File: config.mk
export PLATFORM = ihp-sg13g2
export DESIGN_NAME = lvds_frame_sequencer
export DESIGN_NICKNAME = d
export VERILOG_FILES = /design/src/rtl/lvds_frame_sequencer.sv
export SDC_FILE = /design/constraint.sdc
export NUM_CORES = 1
export LEC_CHECK = 0
export BUFFER_PORTS_ARGS = -buffer_cell sg13g2_buf_2
export CAP_MARGIN = 20
export CORE_MARGIN = 35
export CORE_UTILIZATION = 40
export CTS_CLUSTER_SIZE = 5
export DETAILED_ROUTE_END_ITERATION = 16
export SYNTH_ARGS = -nofsm -noshare
export SYNTH_HDL_FRONTEND = slang
export SYNTH_SLANG_ARGS = --single-unit
File: constraint.sdc
create_clock -name clk -period 1.8 [get_ports clk]
set_clock_uncertainty 0.05 [all_clocks]
set_input_delay 0.09 -clock clk [delete_from_list [all_inputs] [get_ports clk]]
set_output_delay 0.09 -clock clk [all_outputs]
set_load 0.01 [all_outputs]
File: src/rtl/lvds_frame_sequencer.sv
// LVDS frame sequencer: frames FIFO-fed I/Q samples for a serializer, one frame per strobe edge.
// Define LVDS_SEQ_CW_EN to enable constant-carrier (cw_mode) frames.

module lvds_frame_sequencer #(
    parameter int unsigned SAMPLE_W   = 13,
    parameter int unsigned FIFO_DEPTH = 8
) (
    input  logic                    clk,
    input  logic                    reset,
    input  logic                    transmit,
    input  logic                    cw_mode,
    input  logic [3:0]              gap_cfg,
    input  logic                    s_valid,
    output logic                    s_ready,
    input  logic [SAMPLE_W-1:0]     s_i,
    input  logic [SAMPLE_W-1:0]     s_q,
    input  logic                    s_last,
    input  logic                    frame_strobe,
    output logic [2*SAMPLE_W+5:0]   frame_data,
    output logic                    busy,
    output logic                    msg_done,
    output logic                    underrun
);

    localparam int unsigned FRAME_W = 2*SAMPLE_W + 6;
    localparam int unsigned ENTRY_W = 2*SAMPLE_W + 1;
    localparam int unsigned AW      = (FIFO_DEPTH > 1) ? $clog2(FIFO_DEPTH) : 1;
    localparam int unsigned PW      = AW + 1;

    localparam logic [SAMPLE_W-1:0] CW_SAMPLE = {1'b0, {(SAMPLE_W-1){1'b1}}};
    localparam logic [FRAME_W-1:0]  TRAILER   =
        {2'b10, {(SAMPLE_W+1){1'b0}}, 2'b01, {(SAMPLE_W+1){1'b0}}};

    typedef enum logic [1:0] {IDLE, GAP, DATA, TRAIL} state_t;

    state_t               state, state_n;
    logic                 strobe_d, transmit_d, pending;
    logic                 edge_c, tx_rise_c, pending_clr_c;
    logic [3:0]           cnt, cnt_n, gap_max_c;
    logic [FRAME_W-1:0]   frame_n;
    logic                 busy_n, msg_done_n, underrun_n;
    logic                 last_r, last_n;
    logic                 pop_c, push_c, full_c, empty_c;
    logic [AW:0]          wr_ptr, rd_ptr;
    logic [ENTRY_W-1:0]   mem [FIFO_DEPTH];
    logic                 head_last;
    logic [SAMPLE_W-1:0]  head_i, head_q, di_c, dq_c;
    logic                 cw_c;

`ifdef LVDS_SEQ_CW_EN
    assign cw_c = cw_mode;
`else
    logic cw_unused;
    assign cw_unused = cw_mode;
    assign cw_c      = 1'b0;
`endif

    assign edge_c    = frame_strobe & ~strobe_d;
    assign tx_rise_c = transmit & ~transmit_d;
    assign gap_max_c = (gap_cfg == 4'd0) ? 4'd1 : gap_cfg;

    // Sample FIFO: extra pointer bit distinguishes full from empty.
    assign full_c  = (wr_ptr[AW] != rd_ptr[AW]) && (wr_ptr[AW-1:0] == rd_ptr[AW-1:0]);
    assign empty_c = (wr_ptr == rd_ptr);
    assign s_ready = ~full_c;
    assign push_c  = s_valid & ~full_c;
    assign {head_last, head_i, head_q} = mem[rd_ptr[AW-1:0]];

    always_ff @(posedge clk) begin
        if (push_c) mem[wr_ptr[AW-1:0]] <= {s_last, s_i, s_q};
    end

    always_ff @(posedge clk) begin
        if (reset) begin
            wr_ptr <= '0;
            rd_ptr <= '0;
        end else begin
            if (push_c) wr_ptr <= wr_ptr + PW'(1);
            if (pop_c)  rd_ptr <= rd_ptr + PW'(1);
        end
    end

    assign di_c = cw_c ? CW_SAMPLE : head_i;
    assign dq_c = cw_c ? CW_SAMPLE : head_q;

    // State and registered outputs.
    always_ff @(posedge clk) begin
        if (reset) begin
            state      <= IDLE;
            frame_data <= '0;
            busy       <= 1'b0;
            msg_done   <= 1'b0;
            underrun   <= 1'b0;
            cnt        <= 4'd0;
            last_r     <= 1'b0;
            strobe_d   <= 1'b1;
            transmit_d <= 1'b1;
            pending    <= 1'b0;
        end else begin
            state      <= state_n;
            frame_data <= frame_n;
            busy       <= busy_n;
            msg_done   <= msg_done_n;
            underrun   <= underrun_n;
            cnt        <= cnt_n;
            last_r     <= last_n;
            strobe_d   <= frame_strobe;
            transmit_d <= transmit;
            if (pending_clr_c)
                pending <= 1'b0;
            else if (tx_rise_c && state == IDLE)
                pending <= 1'b1;
        end
    end

    // Next state: everything holds except on a strobe edge; msg_done is a single-cycle pulse.
    always_comb begin
        state_n       = state;
        frame_n       = frame_data;
        busy_n        = busy;
        underrun_n    = underrun;
        cnt_n         = cnt;
        last_n        = last_r;
        msg_done_n    = 1'b0;
        pop_c         = 1'b0;
        pending_clr_c = 1'b0;
        if (edge_c) begin
            frame_n = '0;
            case (state)
                IDLE: begin
                    if (pending) begin
                        pending_clr_c = 1'b1;
                        cnt_n         = 4'd0;
                        underrun_n    = 1'b0;
                        busy_n        = 1'b1;
                        state_n       = GAP;
                    end
                end
                GAP: begin
                    if (cnt < gap_max_c) begin
                        cnt_n = cnt + 4'd1;
                    end else if (cw_c || !empty_c) begin
                        frame_n = {2'b10, di_c, 1'b1, 2'b01, dq_c, 1'b0};
                        pop_c   = ~cw_c;
                        last_n  = cw_c ? 1'b0 : head_last;
                        state_n = DATA;
                    end else begin
                        underrun_n = 1'b1;
                    end
                end
                DATA: begin
                    if (last_r || (cw_c && !transmit)) begin
                        frame_n    = TRAILER;
                        msg_done_n = 1'b1;
                        state_n    = TRAIL;
                    end else begin
                        cnt_n   = 4'd0;
                        state_n = GAP;
                    end
                end
                TRAIL: begin
                    busy_n  = 1'b0;
                    state_n = IDLE;
                end
                default: state_n = IDLE;
            endcase
        end
    end

endmodule

==> key figures, run 1 <==
GRT
  • Total grt overflow: 0
  • Largest net degree at the start of global routing: 9
  • First-pass GRT wire length: 59.7 mm
  • Initial antenna violation count: 0
  • Vias in the first global route: 8,080
  • Total track usage: 5.42%

Worst setup path
  • Crit path kind: register to register
  • Crit path launch: wr_ptr[1]
  • Worst EP required: 1.96 ns
  • Critical path peak fanout: 8
  • CP Launch Type: register
  • Critical R2R Launch: wr_ptr[1]
  • Critical path capture point type: register
  • CP peak stage delay: 0.25 ns
  • Worst Path Arrival: 1.81 ns
  • Reg2Reg Depth: 7
  • Worst path slowest cell: nand3_1
  • Ordered list of cells on the worst path: xnor2_1, nand4_1, nand3_1, nor3_1, buf_1, buf_2, mux2_1
  • Register-to-register setup slack: 0.15 ns

Worst hold path
  • Hold path start: gap_cfg[2]
  • Hold WC Path Type: input port to register
  • Worst Hold Depth: 6

Clock network
  • Worst-Skew Late Latency: 0.33 ns
  • Clk root buf: buf_8
  • CTS max path bufs: 3
  • CTS H-tree depth: 3
  • Clock transition at path regs: 0.02 ns
  • CTS tree: done
  • CTS buffer count: 63
  • Clock sink count: 268

STA
  • Max frequency: 605 MHz
  • Relative slew slack: 84.7%
  • WHS: 0.151 ns
  • Min Tclk post-route: 1.65 ns
  • Final Hold Fails: 0
  • Final setup margin: 0.146 ns
  • Setup violations, final: 0
  • Setup TNS: 0 ns
  • Period Utilization, post-route: 91.9%
  • Worst slew pin tran: 0.383 ns
  • RSZ-0062 raised after global routing: false
  • Pins over their fanout limit: 0
  • Max Slew Vio Count: 0

Final layout
  • Final core utilization: 50.7%
  • Antenna cells: 0
  • Synth-to-Final Area Change: 25.0%
  • Commonest non-fill, non-tap cells in the layout: dfrbpq_1, tiehi, mux2_1
  • Share of post-route cells with drive strength above 1: 14.4%
  • Fillers: 2,931
  • Layout Cells excl Fill: 1,282
  • Nets: 1,318

Floorplan
  • Core Rows: 62
  • Die width: 307 µm
  • Die area: 94,500 µm²
  • Die height: 307 µm
  • Ports: 73
  • # Taps: 0
  • Core Footprint: 55,600 µm²
  • Initial Utilization: 40.6%

Route
  • Starting DRT DRC Count: 192
  • DRT antenna net count: 0
  • Drt first pass iters: 4
  • Mean routed wirelength per cell: 30.5 µm
  • Final wirelength: 39.2 mm
  • Via/cell ratio: 5.60
  • Via count: 7,185
  • DRC viols: 0

Synthesis
  • Post-Syn Area: 22,600 µm²
  • Synth Register Bits: 268
  • Seq/Total Area, Yosys: 58.2%
  • Yosys warns: 1
  • Post-synthesis cell count: 847
  • Avg Synthesized Cell Area: 26.6 µm²
  • Number of distinct library cells after synthesis: 36
  • Synth Flop Type: dfrbpq_1

Placement
  • Pre-CTS WS: 0.106 ns
  • Port Buffers: 68
  • Post-DP HPWL: 28.7 mm
  • Cell count after placement: 1,180
  • Routability Congestion: 0.493

Pwr
  • Max VDD drop: 27,500 µV
  • P_leak: 1930 nW
  • Power Dens Cells: 614 nW/µm²

Job
  • Max cap viols: 0

Status
  • Status: complete, no violations
cell families after synthesis:
logic type      after synthesis  share of synthesized area (%)
buf+inv                     103                           5.53
other cells                   2                         0.0644
xor+xnor                      9                          0.579
simple gates                105                           3.98
flops                       268                           58.2
compound gates               63                           2.96
mux                         297                           28.7
power breakdown:
group / internal, mW / switching [mW]
clock: 4.84 / 2.05
sequential: 9.11 / 0.266
combinational: 0.674 / 0.368
critical path, delay by kind of cell, from the launching register on:
family / cells / cell delay [ns]
AND/OR/NAND/NOR: 3 / 0.47
XOR/XNOR: 1 / 0.13
flip-flops: 1 / 0.22
multiplexers: 1 / 0.19
buffers and inverters: 2 / 0.46
Yosys cell counts (8+ instances only):
| cell type | count | area [µm²] |
|---|---|---|
| buf_4 | 11 | 160 |
| mux2_1 | 243 | 4410 |
| nor2_1 | 49 | 356 |
| buf_1 | 52 | 377 |
| mux4_1 | 54 | 2060 |
| buf_8 | 17 | 401 |
| inv_1 | 12 | 65.3 |
| a21oi_1 | 17 | 154 |
| a22oi_1 | 30 | 325 |
| nand3_1 | 8 | 72.6 |
| dfrbpq_1 | 268 | 13100 |
| nor3_1 | 9 | 81.6 |
| nand2_1 | 10 | 72.6 |
cell type report:
type | instances | area (µm²) | area share, %
clock inverter | 1 | 7.26 | 0.0257
inverter | 12 | 65.3 | 0.232
clock buffer | 65 | 2750 | 9.76
timing repair buffer | 191 | 2100 | 7.47
multi-input combinational | 474 | 8160 | 29.0
sequential | 268 | 13100 | 46.6
tie | 271 | 1970 | 6.98
state kept, by name (all words and copies together), names as in the netlist, named ones only:
| register | count |
|---|---|
| mem | 216 |
| frame_data | 28 |
| cnt | 4 |
| rd_ptr | 4 |
| wr_ptr | 4 |
| state | 2 |
| busy | 1 |
| last_r | 1 |
| msg_done | 1 |
| pending | 1 |
| strobe_d | 1 |
| transmit_d | 1 |
| underrun | 1 |
final timing paths:
| check | to |
|---|---|
| setup / recovery | mem[1][9] |
| hold / removal | cnt[2] |
| setup reg to reg | mem[1][9] |
| hold reg to reg | underrun |
per-stage QoR:
step / instance area, µm² / power (mW)
6_report: 28200 / 17.3
5_1_grt: 28200 / 17.8
4_1_cts: 28100 / 17.4
3_5_place_dp: 24900 / 10.4
3_3_place_gp: 24900 / 10.4
2_1_floorplan: 24500 / 10.2
what timing repair did:
| item | in CTS | in global routing |
|---|---|---|
| hold buffers | 33 | 0 |
| endpoints found under the hold margin | 223 | 0 |
| setup endpoints to repair | 0 | 25 |
| gates resized for setup | 0 | 0 |
| setup buffers | 0 | 3 |
layer usage:
metal   track usage (%)  wire (µm)
Metal2             12.8      20800
Metal3             9.23      18200
Metal4                0         83
Metal5                0          0
No activity file was read; power rests on OpenSTA's default activity.
==> inputs of run 2 (changes only) <==
Settings changed: RECOVER_POWER from default to 25.
==> run 2 against run 1 <==
Net effect: critical path depth unchanged; first-iteration DRC count up 16%; non-clock buffer count unchanged; hold slack about the same; routed wire length down 0.15%; utilization down 0.14 points; sequential power about the same; global-route usage unchanged; design area down 0.28%; sequential share of layout area up 0.13 points; die area unchanged; critical endpoint unchanged; largest cell class unchanged.
==> key figures, run 2 (synthesis results as in run 1) <==
STA
  • Worst slew pin tran: 0.422 ns (+0.0386 ns)
  • Setup violations, final: 0 (unchanged)
  • Pins over their fanout limit: 0 (unchanged)
  • Max Slew Vio Count: 0 (unchanged)
  • Period Utilization, post-route: 91.2% (-0.69 points)
  • Relative slew slack: 83.2% (-1.5 points)
  • Final Hold Fails: 0 (unchanged)
  • Min Tclk post-route: 1.64 ns (-0.0124 ns)
  • Max frequency: 609 MHz (+0.75%)
  • Final setup margin: 0.158 ns (+0.0124 ns)
  • Setup TNS: 0 ns (unchanged)
  • RSZ-0062 raised after global routing: false

Status
  • Status: complete, no violations

GRT
  • Largest net degree at the start of global routing: 9 (unchanged)
  • Total grt overflow: 0 (unchanged)
  • Vias in the first global route: 8,080 (unchanged)
  • Initial antenna violation count: 0 (unchanged)
  • Total track usage: 5.42% (unchanged)
  • First-pass GRT wire length: 59.7 mm (unchanged)

Final layout
  • Antenna cells: 0 (unchanged)
  • Multi-input gate area: 8150 µm² (-0.11%)
  • Largest register FFs: 216 (unchanged)
  • Share of post-route cells with drive strength above 1: 11.3% (-3.1 points)
  • Fillers: 2,947 (+0.55%)
  • Final Instance Area: 28,100 µm² (-0.28%)
  • Storage cell area: 13,100 µm² (unchanged)
  • Nets: 1,318 (unchanged)
  • Commonest non-fill, non-tap cells in the layout: dfrbpq_1, tiehi, mux2_1
  • Synth-to-Final Area Change: 24.6%
  • Final core utilization: 50.6% (-0.14 points)

Floorplan
  • # Taps: 0 (unchanged)
  • Core Rows: 62 (unchanged)
  • Ports: 73 (unchanged)
  • Initial Utilization: 40.6% (unchanged)
  • Die height: 307 µm (unchanged)
  • Die width: 307 µm (unchanged)
  • Core Footprint: 55,600 µm² (unchanged)
  • Die area: 94,500 µm² (unchanged)

Worst setup path
  • Critical path peak fanout: 8 (unchanged)
  • Reg2reg end: mem[1][9]
  • Ordered list of cells on the worst path: xnor2_1, nand4_1, nand3_1, nor3_1, buf_1, buf_2, mux2_1
  • Total stage count of the critical path: 7 (unchanged)
  • Critical path capture point type: register
  • Reg2Reg Depth: 7 (unchanged)
  • Worst Path Arrival: 1.80 ns (about the same)
  • CP endpoint: mem[1][9]
  • Register-to-register setup slack: 0.16 ns (about the same)
  • CP peak stage delay: 0.24 ns (about the same)
  • Crit path launch: wr_ptr[1]
  • Crit path kind: register to register
  • CP top delay family: simple AND/OR/NAND/NOR gates
  • CP Launch Type: register
  • Crit path buffers/inverters: 2 (unchanged)
  • Critical R2R Launch: wr_ptr[1]
  • Worst EP required: 1.96 ns (about the same)
  • Worst path slowest cell: nand3_1

Placement
  • Port Buffers: 68 (unchanged)
  • Routability Congestion: 0.493 (unchanged)
  • DP Area: 24,900 µm² (unchanged)
  • Post-DP HPWL: 28.7 mm (unchanged)
  • Pre-CTS WS: 0.106 ns (unchanged)

Route
  • DRT antenna net count: 0 (unchanged)
  • Drt first pass iters: 4 (unchanged)
  • Starting DRT DRC Count: 222 (+16%)
  • Via/cell ratio: 5.60 (about the same)
  • Mean routed wirelength per cell: 30.5 µm (-0.15%)
  • Via count: 7,180 (-0.070%)
  • DRC viols: 0 (unchanged)
  • Final wirelength: 39.1 mm (-0.15%)

Pwr
  • Fraction of power consumed by sequential logic: 54.1% (about the same)
  • Clock share of power: 39.9% (about the same)
  • Comb pwr share: 6.0% (about the same)
  • Psw: 2.69 mW (about the same)
  • P_leak: 1930 nW (about the same)
  • Power Dens Cells: 616 nW/µm² (+0.26%)
  • Internal Power: 14.6 mW (about the same)
  • Max VDD drop: 27,600 µV (+0.21%)
  • Net Sw Frac: 15.5% (about the same)

Clock network
  • CTS max path bufs: 3 (unchanged)
  • Clock transition at path regs: 0.02 ns (about the same)
  • CTS H-tree depth: 3 (unchanged)
  • Clk root buf: buf_8
  • Worst-Skew Late Latency: 0.33 ns (about the same)
  • Clock sink count: 268 (unchanged)
  • CTS tree: done
  • CTS buffer count: 63 (unchanged)

Worst hold path
  • Hold WC Path Type: input port to register

Job
  • Max cap viols: 0 (unchanged)
[run 2: cell types whose count changed in the layout (fill, tap and decap cells not counted)]
cell / change
buf_1: +38
buf_2: -38
nor3_1: +1
nor3_2: -1
or3_1: +1
or3_2: -1
[run 2: layer usage]
| layer | vias up | global-route usage, % | wire, µm |
|---|---|---|---|
| Metal1 | 3949 | - | - |
| Metal5 | - | 0 | 0 |
| Metal3 | 45 | 9.23 | 18300 |
| Metal4 | 0 | 0 | 178 |
| Metal2 | 3186 | 12.8 | 20700 |
[run 2: how the worst min path moves through the flow]
stage,depth (start not counted),slack [ns],from,endpoint
2_1_floorplan,2,0.15,transmit,transmit_d
3_3_place_gp,3,0.23,transmit,transmit_d
3_5_place_dp,2,0.23,frame_strobe,strobe_d
4_1_cts,6,0.11,gap_cfg[2],cnt[2]
5_1_grt,6,0.15,gap_cfg[2],cnt[2]
6_report,6,0.15,gap_cfg[2],cnt[2]
[run 2: timing repair]
item                                    4_1_cts  5_1_grt
gates resized for setup                       0        0
hold buffers                                 33        0
setup buffers                                 0        3
endpoints found under the setup margin        0       25
endpoints found under the hold margin       223        0
[run 2: worst reg2reg max path: stages (launching register included)]
cell	delay (ns)
dfrbpq_1	0.22
xnor2_1	0.13
nand4_1	0.09
nand3_1	0.24
nor3_1	0.13
buf_1	0.22
buf_2	0.24
mux2_1	0.20
[run 2: final cells by class]
type                            count  area share (%)
Clock buffer                       65            9.79
Clock inverter                      1          0.0258
Multi-Input combinational cell    474            29.0
Inverter                           12           0.232
Tie cell                          271            7.00
Timing Repair Buffer              191            7.24
Sequential cell                   268            46.7
[run 2: power by group through the flow]
| stage | Clock (mW) | Combinational (mW) | Sequential, mW |
|---|---|---|---|
| CTS | 6.95 | 1.04 | 9.38 |
| finish | 6.90 | 1.04 | 9.37 |
| global placement | 0 | 0.962 | 9.42 |
| floorplan | 0 | 0.860 | 9.33 |
| global route | 7.19 | 1.14 | 9.43 |
| detailed placement | 0 | 0.986 | 9.44 |
[run 2: per-stage QoR]
step	hold slack [ns]	cells	power [mW]
floorplan	0.149	1116	10.2
detailed placement	0.233	1180	10.4
finish	0.151	1282	17.3
global route	0.145	1282	17.8
CTS	0.114	1279	17.4
global placement	0.231	1180	10.4
